[config.mk]
export PLATFORM = asap7
export DESIGN_NAME = ncl_ring_source_gen_p
export DESIGN_NICKNAME = d
export VERILOG_FILES = /design/src/rtl/ncl_gen_pkg.sv /design/src/rtl/ncl_comp_sync.sv /design/src/rtl/ncl_ring_source_gen_p.sv
export SDC_FILE = /design/constraint.sdc
export NUM_CORES = 1
export LEC_CHECK = 0
export ABC_AREA = 1
export ABC_CLOCK_PERIOD_IN_PS = 865
export BUFFER_PORTS_ARGS = -buffer_cell BUFx2_ASAP7_75t_R
export CORE_AREA = 1 1 11.7 11.9
export CORNER = WC
export DETAILED_ROUTE_END_ITERATION = 8
export DIE_AREA = 0 0 12.7 12.9
export GPL_ROUTABILITY_DRIVEN = 0
export GPL_TIMING_DRIVEN = 0
export PLACE_DENSITY = 0.52
export SLEW_MARGIN = 20
export SYNTH_ARGS = -nofsm -noshare
export SYNTH_HDL_FRONTEND = slang
export SYNTH_SLANG_ARGS = --single-unit
[constraint.sdc]
# times in ps, capacitances in fF
create_clock -name clk -period 865 [get_ports clk]
set_clock_uncertainty 20 [all_clocks]
set_input_delay 43.25 -clock clk [delete_from_list [all_inputs] [get_ports clk]]
set_output_delay 43.25 -clock clk [all_outputs]
set_load 5 [all_outputs]
[src/rtl/ncl_gen_pkg.sv]
`default_nettype none
// ============================================================================
// Module      : ncl_gen_pkg
// Description : Shared types and helpers for the clocked NCL ring source:
//               token sequencing modes, FSM states, dual-rail encoding and
//               next-token computation.
// Revision    : 1.0 - initial release
// ============================================================================
package ncl_gen_pkg;

    // Widest token the helpers handle; callers cast down to their own width.
    localparam int MAX_W = 32;

    typedef enum logic [1:0] {
        MODE_ROTATE   = 2'd0,
        MODE_COUNT    = 2'd1,
        MODE_LFSR     = 2'd2,
        MODE_RAILSWAP = 2'd3
    } mode_e;

    typedef enum logic [1:0] {
        IDLE      = 2'd0,
        DATA_WAIT = 2'd1,
        NULL_WAIT = 2'd2,
        DONE      = 2'd3
    } state_e;

    // Digit i becomes {rail1, rail0} = {b, ~b}: always complete, one-hot.
    function automatic logic [2*MAX_W-1:0] dr_encode(input logic [MAX_W-1:0] value);
        logic [2*MAX_W-1:0] r;
        r = '0;
        for (int i = 0; i < MAX_W; i++) begin
            r[2*i+1] = value[i];
            r[2*i]   = ~value[i];
        end
        return r;
    endfunction

    // Successor token within 'width' bits. LFSR is a right-shifting Galois
    // form: shift toward bit 0, XOR the tap mask when a 1 falls out. Zero is
    // not on the LFSR cycle, so it is kicked to 1.
    function automatic logic [MAX_W-1:0] next_token(input logic [MAX_W-1:0] value,
                                                    input mode_e            seq_mode,
                                                    input logic [MAX_W-1:0] taps,
                                                    input int               width);
        logic [MAX_W-1:0] mask;
        logic [MAX_W-1:0] v;
        logic [MAX_W-1:0] r;
        mask = '0;
        for (int i = 0; i < MAX_W; i++) begin
            mask[i] = (i < width);
        end
        v = value & mask;
        case (seq_mode)
            MODE_ROTATE: r = (v << 1) | (v >> (width - 1));
            MODE_COUNT:  r = v + MAX_W'(1);
            MODE_LFSR: begin
                if (v == '0)   r = MAX_W'(1);
                else if (v[0]) r = (v >> 1) ^ taps;
                else           r = v >> 1;
            end
            default:     r = ~v;
        endcase
        return r & mask;
    endfunction

endpackage
`default_nettype wire

[src/rtl/ncl_comp_sync.sv]
`default_nettype none
// ============================================================================
// Module      : ncl_comp_sync
// Description : Multi-flop synchroniser bringing the asynchronous NCL
//               completion signal into the clock domain. Clears to 0.
// Revision    : 1.0 - initial release
// ============================================================================
module ncl_comp_sync #(
    parameter int SYNC_STAGES = 2
) (
    input  logic clk,
    input  logic init_n,
    input  logic i_tcomp,
    output logic o_tcomp_s
);

    logic [SYNC_STAGES-1:0] r_sync;

    // Shift the raw completion level through the synchroniser chain.
    always_ff @(posedge clk or negedge init_n) begin
        if (!init_n) begin
            r_sync <= '0;
        end else begin
            r_sync <= {r_sync[SYNC_STAGES-2:0], i_tcomp};
        end
    end

    assign o_tcomp_s = r_sync[SYNC_STAGES-1];

endmodule
`default_nettype wire

[src/rtl/ncl_ring_source_gen_p.sv]
`default_nettype none
// ============================================================================
// Module      : ncl_ring_source_gen_p
// Description : Clocked dual-rail token source for NCL pipelines. Emits DATA
//               wavefronts separated by full NULL spacers, paced by the
//               synchronised completion handshake, with four sequencing
//               modes and an optional token limit.
// Revision    : 1.0 - initial release
// ============================================================================
module ncl_ring_source_gen_p
    import ncl_gen_pkg::*;
#(
    parameter int               WIDTH       = 4,
    parameter int               TOKENS      = 0,
    parameter logic [WIDTH-1:0] SEED        = WIDTH'(1),
    parameter logic [WIDTH-1:0] LFSR_TAPS   = WIDTH'(4'b1001),
    parameter int               NULL_HOLD   = 1,
    parameter int               SYNC_STAGES = 2,
    parameter int               CNT_W       = 16
) (
    input  logic               clk,
    input  logic               init_n,
    input  logic               run,
    input  logic [1:0]         mode,
    input  logic               tcomp,
    output logic [2*WIDTH-1:0] c,
    output logic               busy,
    output logic               done,
    output logic [CNT_W-1:0]   token_cnt
);

    localparam int                  c_HOLD_W    = (NULL_HOLD > 1) ? $clog2(NULL_HOLD) : 1;
    localparam logic [c_HOLD_W-1:0] c_HOLD_LAST = c_HOLD_W'(NULL_HOLD - 1);
    localparam logic [CNT_W-1:0]    c_TOK_LIMIT = CNT_W'(TOKENS);
    localparam bit                  c_LIMITED   = (TOKENS != 0);

    logic                w_tcomp_s;
    state_e              r_state;
    state_e              w_state_nxt;
    logic [WIDTH-1:0]    r_value;
    logic [WIDTH-1:0]    w_value_nxt;
    logic [WIDTH-1:0]    w_value_succ;
    logic [CNT_W-1:0]    r_cnt;
    logic [CNT_W-1:0]    w_cnt_nxt;
    logic [c_HOLD_W-1:0] r_hold;
    logic [c_HOLD_W-1:0] w_hold_nxt;
    logic                w_hold_met;
    logic [2*WIDTH-1:0]  w_c_data;
    logic [2*WIDTH-1:0]  r_c;
    logic [2*WIDTH-1:0]  w_c_nxt;
    logic                r_busy;
    logic                w_busy_nxt;
    logic                r_done;
    logic                w_done_nxt;

    ncl_comp_sync #(
        .SYNC_STAGES (SYNC_STAGES)
    ) u_comp_sync (
        .clk       (clk),
        .init_n    (init_n),
        .i_tcomp   (tcomp),
        .o_tcomp_s (w_tcomp_s)
    );

    // mode is only consumed on the DATA->NULL edge, so this value is only
    // latched there.
    assign w_value_succ = WIDTH'(next_token(MAX_W'(r_value), mode_e'(mode),
                                            MAX_W'(LFSR_TAPS), WIDTH));
    assign w_c_data     = (2*WIDTH)'(dr_encode(MAX_W'(r_value)));
    // The hold counter saturates at its last value, so equality is enough.
    assign w_hold_met   = (r_hold == c_HOLD_LAST);

    // Next-state and next-output decode for the token handshake.
    always_comb begin
        w_state_nxt = r_state;
        w_value_nxt = r_value;
        w_cnt_nxt   = r_cnt;
        w_hold_nxt  = r_hold;
        case (r_state)
            IDLE: begin
                if (run && !w_tcomp_s) w_state_nxt = DATA_WAIT;
            end
            DATA_WAIT: begin
                // run is deliberately ignored here: a started token always completes.
                if (w_tcomp_s) begin
                    w_state_nxt = NULL_WAIT;
                    w_cnt_nxt   = r_cnt + 1'b1;
                    w_value_nxt = w_value_succ;
                    w_hold_nxt  = '0;
                end
            end
            NULL_WAIT: begin
                if (!w_hold_met) w_hold_nxt = r_hold + 1'b1;
                if (w_hold_met && !w_tcomp_s) begin
                    if (c_LIMITED && (r_cnt == c_TOK_LIMIT)) w_state_nxt = DONE;
                    else if (run)                            w_state_nxt = DATA_WAIT;
                    else                                     w_state_nxt = IDLE;
                end
            end
            DONE: begin
                if (!run) begin
                    w_state_nxt = IDLE;
                    w_cnt_nxt   = '0;
                    w_value_nxt = SEED;
                end
            end
            default: w_state_nxt = IDLE;
        endcase
        // Outputs follow the state being entered so every output is a flop.
        w_c_nxt    = (w_state_nxt == DATA_WAIT) ? w_c_data : '0;
        w_busy_nxt = (w_state_nxt == DATA_WAIT) || (w_state_nxt == NULL_WAIT);
        w_done_nxt = (w_state_nxt == DONE);
    end

    // State, token and registered-output update with asynchronous clear.
    always_ff @(posedge clk or negedge init_n) begin
        if (!init_n) begin
            r_state <= IDLE;
            r_value <= SEED;
            r_cnt   <= '0;
            r_hold  <= '0;
            r_c     <= '0;
            r_busy  <= 1'b0;
            r_done  <= 1'b0;
        end else begin
            r_state <= w_state_nxt;
            r_value <= w_value_nxt;
            r_cnt   <= w_cnt_nxt;
            r_hold  <= w_hold_nxt;
            r_c     <= w_c_nxt;
            r_busy  <= w_busy_nxt;
            r_done  <= w_done_nxt;
        end
    end

    assign c         = r_c;
    assign busy      = r_busy;
    assign done      = r_done;
    assign token_cnt = r_cnt;

endmodule
`default_nettype wire
==> metrics.txt, run 1 <==
status complete, no violations; fin crit share between 50 and 60%; Setup TNS 0 ps; Worst-path clk slew ~32 ps; Yosys top cell by area DFFASRHQNx1; most frequent CP cell NAND2x2; Setup crit end kind flop; wirelength, routed roughly 500 um; PwrDens ~3400 nW/um^2; final hold viol count 0; Antenna Diode Count 0; setup violators final 0; #FFs+latches synth 34; root buf cell BUFx4; top cell type's share of synthesized area 46.3%; CP max stage cell DFFASRHQNx1; sw frac roughly 41%; Total GRT Usage between 3 and 4%; fraction of layout cells with a size suffix above 1 between 20% and 30%; vias in the first global route between 1500 and 2000; post-CTS setup buffers 0; first drt pass iteration count 3; GRT overflow 0; CP bufs+invs 0; Net count, final 291; clock sinks 34; combinational share of power approximately 40%; Worst slew margin 66.7%; core area between 100 and 150 um^2; first-pass GRT wire length between 800 and 900 um; critical path startpoint r_state[1]; LEAKAGE 360 nW; Clock Power Share between 20% and 30%; synth top area cells DFFASRHQNx1 46%, NOR2x1 9.1%, INVx1 6.4%; Die ar. around 160 um^2; Gate Count Post-Synth between 200 and 250; worst r2r src r_state[1]; type of the worst setup path reg2reg; Max Buffers Root-to-Sink 2; RSZ-0062 raised after global routing no; die width around 13 um; Crit. path cell count 7; Avg Cell Area, Syn 0.136 um^2; sequential power share ~38%; via count approximately 1800; fmax between 2000 and 2500 MHz; hold path cells 3; count of input and output buffers 31; final setup margin just over 400 ps; Initial Util 24.2%; antenna viol nets, final 0; Post-synth top cells 41 x INVx1, 34 x DFFASRHQNx1, 29 x NOR2x1; Layout fillers between 500 and 600; die height about 13 um; # H-tree levels 2; largest net degree at the start of global routing 35; clock latency on the worst-skew pair approximately 80 ps; M3 wire length 244 um; sequence of cells on the critical path NOR2x2 > NAND2x2 > NAND2x2 > NAND2x2 > NOR2x1 > AND2x4 > NOR2x2; Mapped Area roughly 28 um^2; Sequential Area 12.9 um^2; CTS tree built; Crit path required time about 900 ps; Max rail drop VDD around 0.0009 V; Int Pwr between 0.00007 and 0.00008 W; NetSw 0.0000509 W; Setup WS pre-CTS about 410 ps; WL per Instance 1.37 um; Synth Warn # 1; wl on M2 210 um; CTS buffer count 5; delay-heaviest family, CP simple AND/OR/NAND/NOR gates; detailed placement HPWL ~380 um; Tmin final 454 ps; max-slew violations 0; max incr delay on CP 130 ps; WP data arrival ~490 ps; DRT iter0 DRCs 29; post-synth cell types 27; largest fanout on the critical path 8; Worst Hold Class in2reg; Startpoint Class flop; Via density roughly 5.0; Multi-input gate area between 10 and 15 um^2; post-synthesis sequential area ratio between 40% and 50%; dominant cell by count in the synthesized netlist INVx1; async set-or-reset flop fraction in the synthesized netlist 100%; PostCTS Resize Cnt 0; Top Ports 32; Post-synth top flop DFFASRHQNx1; number of cell rows 40; measured slew at the worst slew-check pin ~110 ps; # DRC 0; Core Util, Final 31.2%; R2R cell count 7; Layout area overhead 28.8%; Hold-fix buffers, CTS 6; Max Cap Viol 0; M4 WL roughly 29 um; hold_sp run
[worst paths after layout]
path                                    endpoint  slack, ps
min in group asynchronous           token_cnt[0]          7
min reg2reg                u_comp_sync.r_sync[1]         46
max in group asynchronous             r_value[0]        681
max                                token_cnt[15]        411
max reg2reg                        token_cnt[15]        411
min                                         done          5
[stage by stage]
stage | total power, W | cells | instance area (um^2) | hold slack (ps)
after floorplan | 0.0000844 | 237 | 29.3 | -19.6
after global placement | 0.0000954 | 348 | 33.9 | 30.3
after detailed placement | 0.0000956 | 348 | 33.9 | 30.2
after CTS | 0.000124 | 362 | 35.3 | 4.84
after global routing | 0.000129 | 366 | 35.8 | 3.81
final | 0.000123 | 366 | 35.8 | 5.32
[worst reg2reg max path: stages (launching register included)]
cell and delay [ps]:
DFFASRHQNx1 130, NOR2x2 47, NAND2x2 46, NAND2x2 44, NAND2x2 53, NOR2x1 36, AND2x4 37, NOR2x2 14
[power by group through the flow]
stage	Sequential (W)	Clock [W]	Combinational (W)
6_report	0.0000462	0.0000281	0.0000488
5_1_grt	0.0000470	0.0000299	0.0000519
4_1_cts	0.0000464	0.0000288	0.0000490
3_5_place_dp	0.0000471	0	0.0000484
3_3_place_gp	0.0000470	0	0.0000484
2_1_floorplan	0.0000459	0	0.0000385
[flip-flops by register name, indices dropped and copies added, names as in the netlist]
| signal | count |
|---|---|
| c | 8 |
| r_state | 2 |
| u_comp_sync.r_sync | 2 |
| busy | 1 |
| done | 1 |
| token_cnt | 16 |
| r_value | 4 |
[cell families after synthesis]
| kind of cell | after synthesis | synth area share (%) |
|---|---|---|
| AOI/OAI and AO/OA | 44 | 16.6 |
| xor gates and xnor gates | 2 | 1.15 |
| buffers and inverters | 46 | 7.91 |
| DFF | 34 | 46.3 |
| other | 1 | 0.157 |
| and+or+nand+nor | 77 | 27.8 |
[cell type report]
type	instances	area share [%]
buffer	2	0.529
clock buffer	7	2.48
clock inverter	1	0.244
inverter	44	5.62
multi-input combinational	123	35.4
sequential	34	36.0
tap	80	6.51
tie	34	4.15
timing repair buffer	41	9.08
[layout by cell type, fill, tap and decap left out, types with 4 or more instances in the layout]
cell type	n
INVx1	41
DFFASRHQNx1	34
AND3x1	7
AO21x1	16
AOI21x1	12
TIEHIx1	34
NOR2x2	7
BUFx4	5
NOR2x1	29
AND2x2	10
OA21x2	5
BUFx2	40
NAND2x2	4
OAI21x1	8
NAND2x1	11
[routing by layer]
layer  GRT usage [%]  part of all wire, %
M2              8.70                   42
M3              7.83                   49
M4              1.64                  5.8
M5              1.24                  3.4
M6                 0                    0
M7                 0                    0
Note: power is estimated with default switching activity, not from simulation.
==> run 2, diff against run 1 <==
- ABC_AREA: 1 -> 0
- ABC_CLOCK_PERIOD_IN_PS: 865 -> 380
- CORE_AREA: 1 1 11.7 11.9 -> 1 1 11.3 11.5
- DIE_AREA: 0 0 12.7 12.9 -> 0 0 12.3 12.5
- PLACE_DENSITY: 0.52 -> 0.54
- clock period: 865 -> 380 ps (I/O delays scaled with it)
==> metrics.txt, run 2 <==
Yosys top cell by area DFFASRHQNx1; RSZ-0062 raised after global routing yes; delay-heaviest family, CP simple AND/OR/NAND/NOR gates; WL per Instance roughly 1.4 um; LEAKAGE around 370 nW; max incr delay on CP 103 ps; sequence of cells on the critical path OR4x1 > OR5x1 > OR3x2 > BUFx6f > BUFx6f > XNOR2x1 > AND2x2; Avg Cell Area, Syn between 0.1 and 0.15 um^2; M2 Track Usage GR 9.27%; dominant cell by count in the synthesized netlist INVx1; Gate Count Post-Synth between 150 and 200; count of input and output buffers 31; Setup WS pre-CTS -150 ps; placed cells roughly 320; failing checks setup timing; Mapped Area around 26 um^2; Synth Warn # 1; fraction of layout cells with a size suffix above 1 between 40% and 50%; setup violators final 12; CTS buffer count 5; GR Layer Usage M3 7.86%; async set-or-reset flop fraction in the synthesized netlist 100%; R2R cell count 7; die width roughly 12 um; Max Cap Viol 0; Worst Hold Class in2async; Die ar. between 150 and 200 um^2; final hold viol count 0; wirelength, routed 491 um; Crit. path cell count 7; top cell type's share of synthesized area about half; Worst slew margin between 20% and 30%; core area ~110 um^2; Antenna Diode Count 0; Total GRT Usage between 4 and 5%; sw frac 39.8%; largest net degree at the start of global routing 34; most common cell after layout, fill and taps aside BUFx2; root buf cell BUFx2; Non-Filler Instances 358; post-synthesis sequential area ratio 49.6%; post-synth cell types 27; status finished, violations left; first-pass GRT wire length 819 um; GRT overflow 0; die height 12.5 um; via count 1925; sequential power share between 30% and 40%; first drt pass iteration count 2; NetSw between 0.0001 and 0.00015 W; Post-synth top flop DFFASRHQNx1; Clock Power Share just under 20%; Setup TNS -603 ps; PwrDens 8320 nW/um^2; antenna viol nets, final 0; Setup crit end kind flop; Tmin final 462 ps; Via density roughly 5.4; Net count, final about 290; max reg flops 16; number of cell rows 38; CP bufs+invs 2; type of the worst setup path reg2reg; clock sinks 34; largest fanout on the critical path 7; #FFs+latches synth 34; most frequent CP cell BUFx6f; fin crit share 122%; DP Area roughly 32 um^2; global routing M4 resource utilization 1.94%; Max rail drop VDD between 0.002 and 0.0025 V; Final Instance Area 35.0 um^2; Startpoint Class flop; Top Ports 32; synth top area cells DFFASRHQNx1 50%, INVx1 6.6%, OAI21x1 4.9%; Crit path required time approximately 410 ps; max-slew violations 0; final setup margin -81.8 ps; detailed placement HPWL around 330 um; commonest non-fill, non-tap cells in the layout 69 x BUFx2, 38 x INVx1, 34 x DFFASRHQNx1, 34 x TIEHIx1; hold_ws between 5 and 6 ps; CP max stage cell DFFASRHQNx1; Max Buffers Root-to-Sink 2; CTS tree built; global routing's busiest layer M2; WP data arrival between 400 and 500 ps; # DRC 0; Initial Util 24.7%; Post-synth top cells 39 x INVx1, 34 x DFFASRHQNx1, 11 x AND2x2, 11 x OAI21x1, 9 x OA211x2; fmax 2170 MHz; combinational share of power a little under half; DRT iter0 DRCs 30; clock latency on the worst-skew pair just under 80 ps; # H-tree levels 2; Worst-path clk slew ~54 ps; vias in the first global route between 1500 and 2000; Layout area overhead 34.6%; measured slew at the worst slew-check pin between 200 and 250 ps; Int Pwr about 0.00017 W
[run 2: changes by cell type in the layout (fill, tap and decap cells not counted), sizes merged, moves of 4 or more]
cell,previous run,this run
AO21,18,8
AOI21,12,1
BUF,50,79
INV,45,40
NAND2,15,7
NOR2,36,1
OA211,0,9
OAI22,0,4
OR3,3,9
OR4,0,5
[run 2: metrics by stage]
step           total power [W]  util (%)
2_1_floorplan         0.000200         -
3_3_place_gp          0.000224      30.4
3_5_place_dp          0.000225      30.4
4_1_cts               0.000292      33.1
5_1_grt               0.000303      33.2
6_report              0.000291      33.2
[run 2: power by group through the flow]
stage                      logic, W  registers, W  clock network, W
after floorplan           0.0000986      0.000102                 0
after global placement     0.000121      0.000104                 0
after detailed placement   0.000121      0.000104                 0
after CTS                  0.000136     0.0000985         0.0000576
after global routing       0.000143      0.000100         0.0000597
final                      0.000136     0.0000989         0.0000562
[run 2: layer usage]
layer  wire, um  up-vias
M3          229       84
M6            0        0
M2          204     1074
M1            -      751
M5           13        0
M7            0        -
M4           44       16
[run 2: cell type report]
class                   instances  area, um^2
plain buffers                   5       0.525
clock buffers                   7       0.744
clock inverters                 1      0.0875
fillers                       532        70.3
inverters                      39        1.72
multi-input cells              95        10.2
flip-flops and latches         34        12.9
well taps                      76        2.22
tie cells                      34        1.49
repair buffers                 67        5.13
[run 2: worst register-to-register path, delay by kind of cell (launching register included)]
kind / cells / stage delay [ps]
buffers and inverters: 2 / 63
xor gates and xnor gates: 1 / 16
and+or+nand+nor: 4 / 236
DFF: 1 / 103
[run 2: worst paths after layout]
path / from / end / slack (ps)
worst min-delay path: init_n / r_value[0] / 6
worst max register to register: token_cnt[3] / token_cnt[9] / -82
worst min register to register: u_comp_sync.r_sync[0] / u_comp_sync.r_sync[1] / 47
worst max-delay path: token_cnt[3] / token_cnt[9] / -82
min in group clk: run / r_state[0] / 9
max in group asynchronous: init_n / token_cnt[2] / 206
[run 2: cells by family (layout without fill, tap and decap cells)]
kind of cell    after synthesis  in the layout  synth area share (%)
xor+xnor                      4              4                  2.53
compound gates               43             43                  18.7
buf+inv                      52            119                  11.9
flops                        34             34                  49.6
other cells                   1             34                 0.168
simple gates                 48             48                  17.1
[run 2: what timing repair did]
action	in CTS	in global routing
pin swaps	15	9
setup buffers	19	4
endpoints found under the setup margin	14	25
hold buffers	15	1
resized for setup	8	7
hold endpoints to repair	43	2
==> run 3, diff against run 2 <==
- ABC_CLOCK_PERIOD_IN_PS: 380 -> 490
- PLACE_DENSITY: 0.54 -> 0.52
- clock period: 380 -> 490 ps (I/O delays scaled with it)
==> metrics.txt, run 3 (synthesis gave the netlist of run 2 again) <==
status complete, no violations; sequence of cells on the critical path OR4x1 > OR5x1 > OR3x2 > BUFx6f > OAI21x1 > OA211x2 > BUFx6f; # DRC 0; CTS tree built; wirelength, routed between 400 and 500 um; root buf cell BUFx2; fmax around 2100 MHz; via count between 1500 and 2000; DRT iter0 DRCs 39; max reg flops 16; vias in the first global route about 1700; CP max stage cell DFFASRHQNx1; Layout fillers ~540; commonest non-fill, non-tap cells in the layout 63 x BUFx2, 39 x INVx1, 34 x DFFASRHQNx1, 34 x TIEHIx1; final setup margin 12.7 ps; Initial Util between 20% and 30%; Layout area overhead 31.4%; Worst slew margin between 30% and 40%; placed cells between 300 and 400; Startpoint Class flop; Via density 5.17; Top Ports 32; Antenna Diode Count 0; PwrDens between 6000 and 7000 nW/um^2; max-slew violations 0; antenna viol nets, final 0; number of cell rows 38; WL per Instance roughly 1.3 um; Non-Filler Instances between 300 and 400; Worst-path clk slew around 50 ps; Tmin final 477 ps; largest net degree at the start of global routing 34; core area 105 um^2; Max rail drop VDD around 0.0017 V; max incr delay on CP roughly 100 ps; Total GRT Usage under 10%; first-pass GRT wire length 776 um; LEAKAGE between 300 and 400 nW; fraction of layout cells with a size suffix above 1 between 40% and 50%; type of the worst setup path reg2reg; CTS buffer count 5; Worst Hold Class in2reg; CP bufs+invs 2; hold_ws ~11 ps; final hold viol count 0; Net count, final 280; largest fanout on the critical path 10; Setup WS pre-CTS -37.1 ps; Die ar. around 150 um^2; overall power around 0.00021 W; most common cell after layout, fill and taps aside BUFx2; measured slew at the worst slew-check pin ~220 ps; setup violators final 0; die width ~12 um; Max Buffers Root-to-Sink 2; Setup crit end kind flop; WP data arrival 509 ps; RSZ-0062 raised after global routing no; count of input and output buffers 31; Core Util, Final 32.4%; clock latency on the worst-skew pair about 76 ps; GRT overflow 0; first drt pass iteration count 3; most frequent CP cell BUFx6f; clock sinks 34; # H-tree levels 2; Max Cap Viol 0; delay-heaviest family, CP simple AND/OR/NAND/NOR gates; fin crit share 97.4%; detailed placement HPWL 332 um; Crit path required time 522 ps; die height ~13 um
==> run 3: cell types whose count changed in the layout (fill, tap and decap cells not counted), sizes merged <==
| cell | previous run | this run |
|---|---|---|
| BUF | 79 | 72 |
==> run 3: path summary, 6_finish.rpt <==
path	slack [ps]	from	to	cells past startpoint
min reg2reg	47	u_comp_sync.r_sync[0]	u_comp_sync.r_sync[1]	1
max reg2reg	13	token_cnt[0]	token_cnt[12]	7
max	13	token_cnt[0]	token_cnt[12]	7
min	11	mode[1]	r_value[1]	4
min in group asynchronous	12	init_n	r_value[0]	6
max in group asynchronous	315	init_n	c[6]	6
==> run 3: timing repair <==
action | 4_1_cts | 5_1_grt
hold buffers | 16 | 0
gates resized for setup | 3 | 0
setup buffers | 6 | 0
hold endpoints to repair | 40 | 0
setup endpoints to repair | 7 | 0
==> run 3: area by class of cell <==
| type | instances | area [um^2] | share of cell area (%) |
|---|---|---|---|
| Inverter | 39 | 1.71 | 5.00 |
| Sequential cell | 34 | 12.9 | 37.8 |
| Buffer | 12 | 1.34 | 3.93 |
| Clock inverter | 1 | 0.0729 | 0.214 |
| Timing Repair Buffer | 53 | 3.94 | 11.5 |
| Multi-Input combinational cell | 95 | 9.97 | 29.2 |
| Tap cell | 76 | 2.22 | 6.49 |
| Tie cell | 34 | 1.49 | 4.36 |
| Clock buffer | 7 | 0.510 | 1.50 |
==> run 3: through the flow <==
step | instance area [um^2] | setup TNS (ps)
floorplan | 27.4 | -18.7
global placement | 31.9 | -97.4
detailed placement | 31.9 | -105
CTS | 34.1 | 0
global route | 34.1 | 0
finish | 34.1 | 0
==> run 3: per-layer routing <==
| layer | global-route usage (%) | wire length [um] | up-vias |
|---|---|---|---|
| M7 | 0 | 0 | - |
| M6 | 0 | 0 | 0 |
| M5 | 1.27 | 17 | 0 |
| M4 | 1.83 | 39 | 19 |
| M3 | 7.22 | 206 | 89 |
| M2 | 9.00 | 197 | 970 |
| M1 | - | - | 738 |
==> run 3: worst min-delay path, stage by stage <==
cell     delay (ps)
BUFx2            19
BUFx2            36
AO32x1           42
OAI22x1          15
==> run 3: power by group <==
group          total [W]  internal, W  leakage (nW)  switching [W]
sequential     0.0000767    0.0000672          70.6     0.00000943
clock          0.0000330    0.0000119          7.66      0.0000211
combinational   0.000101    0.0000449           290      0.0000562
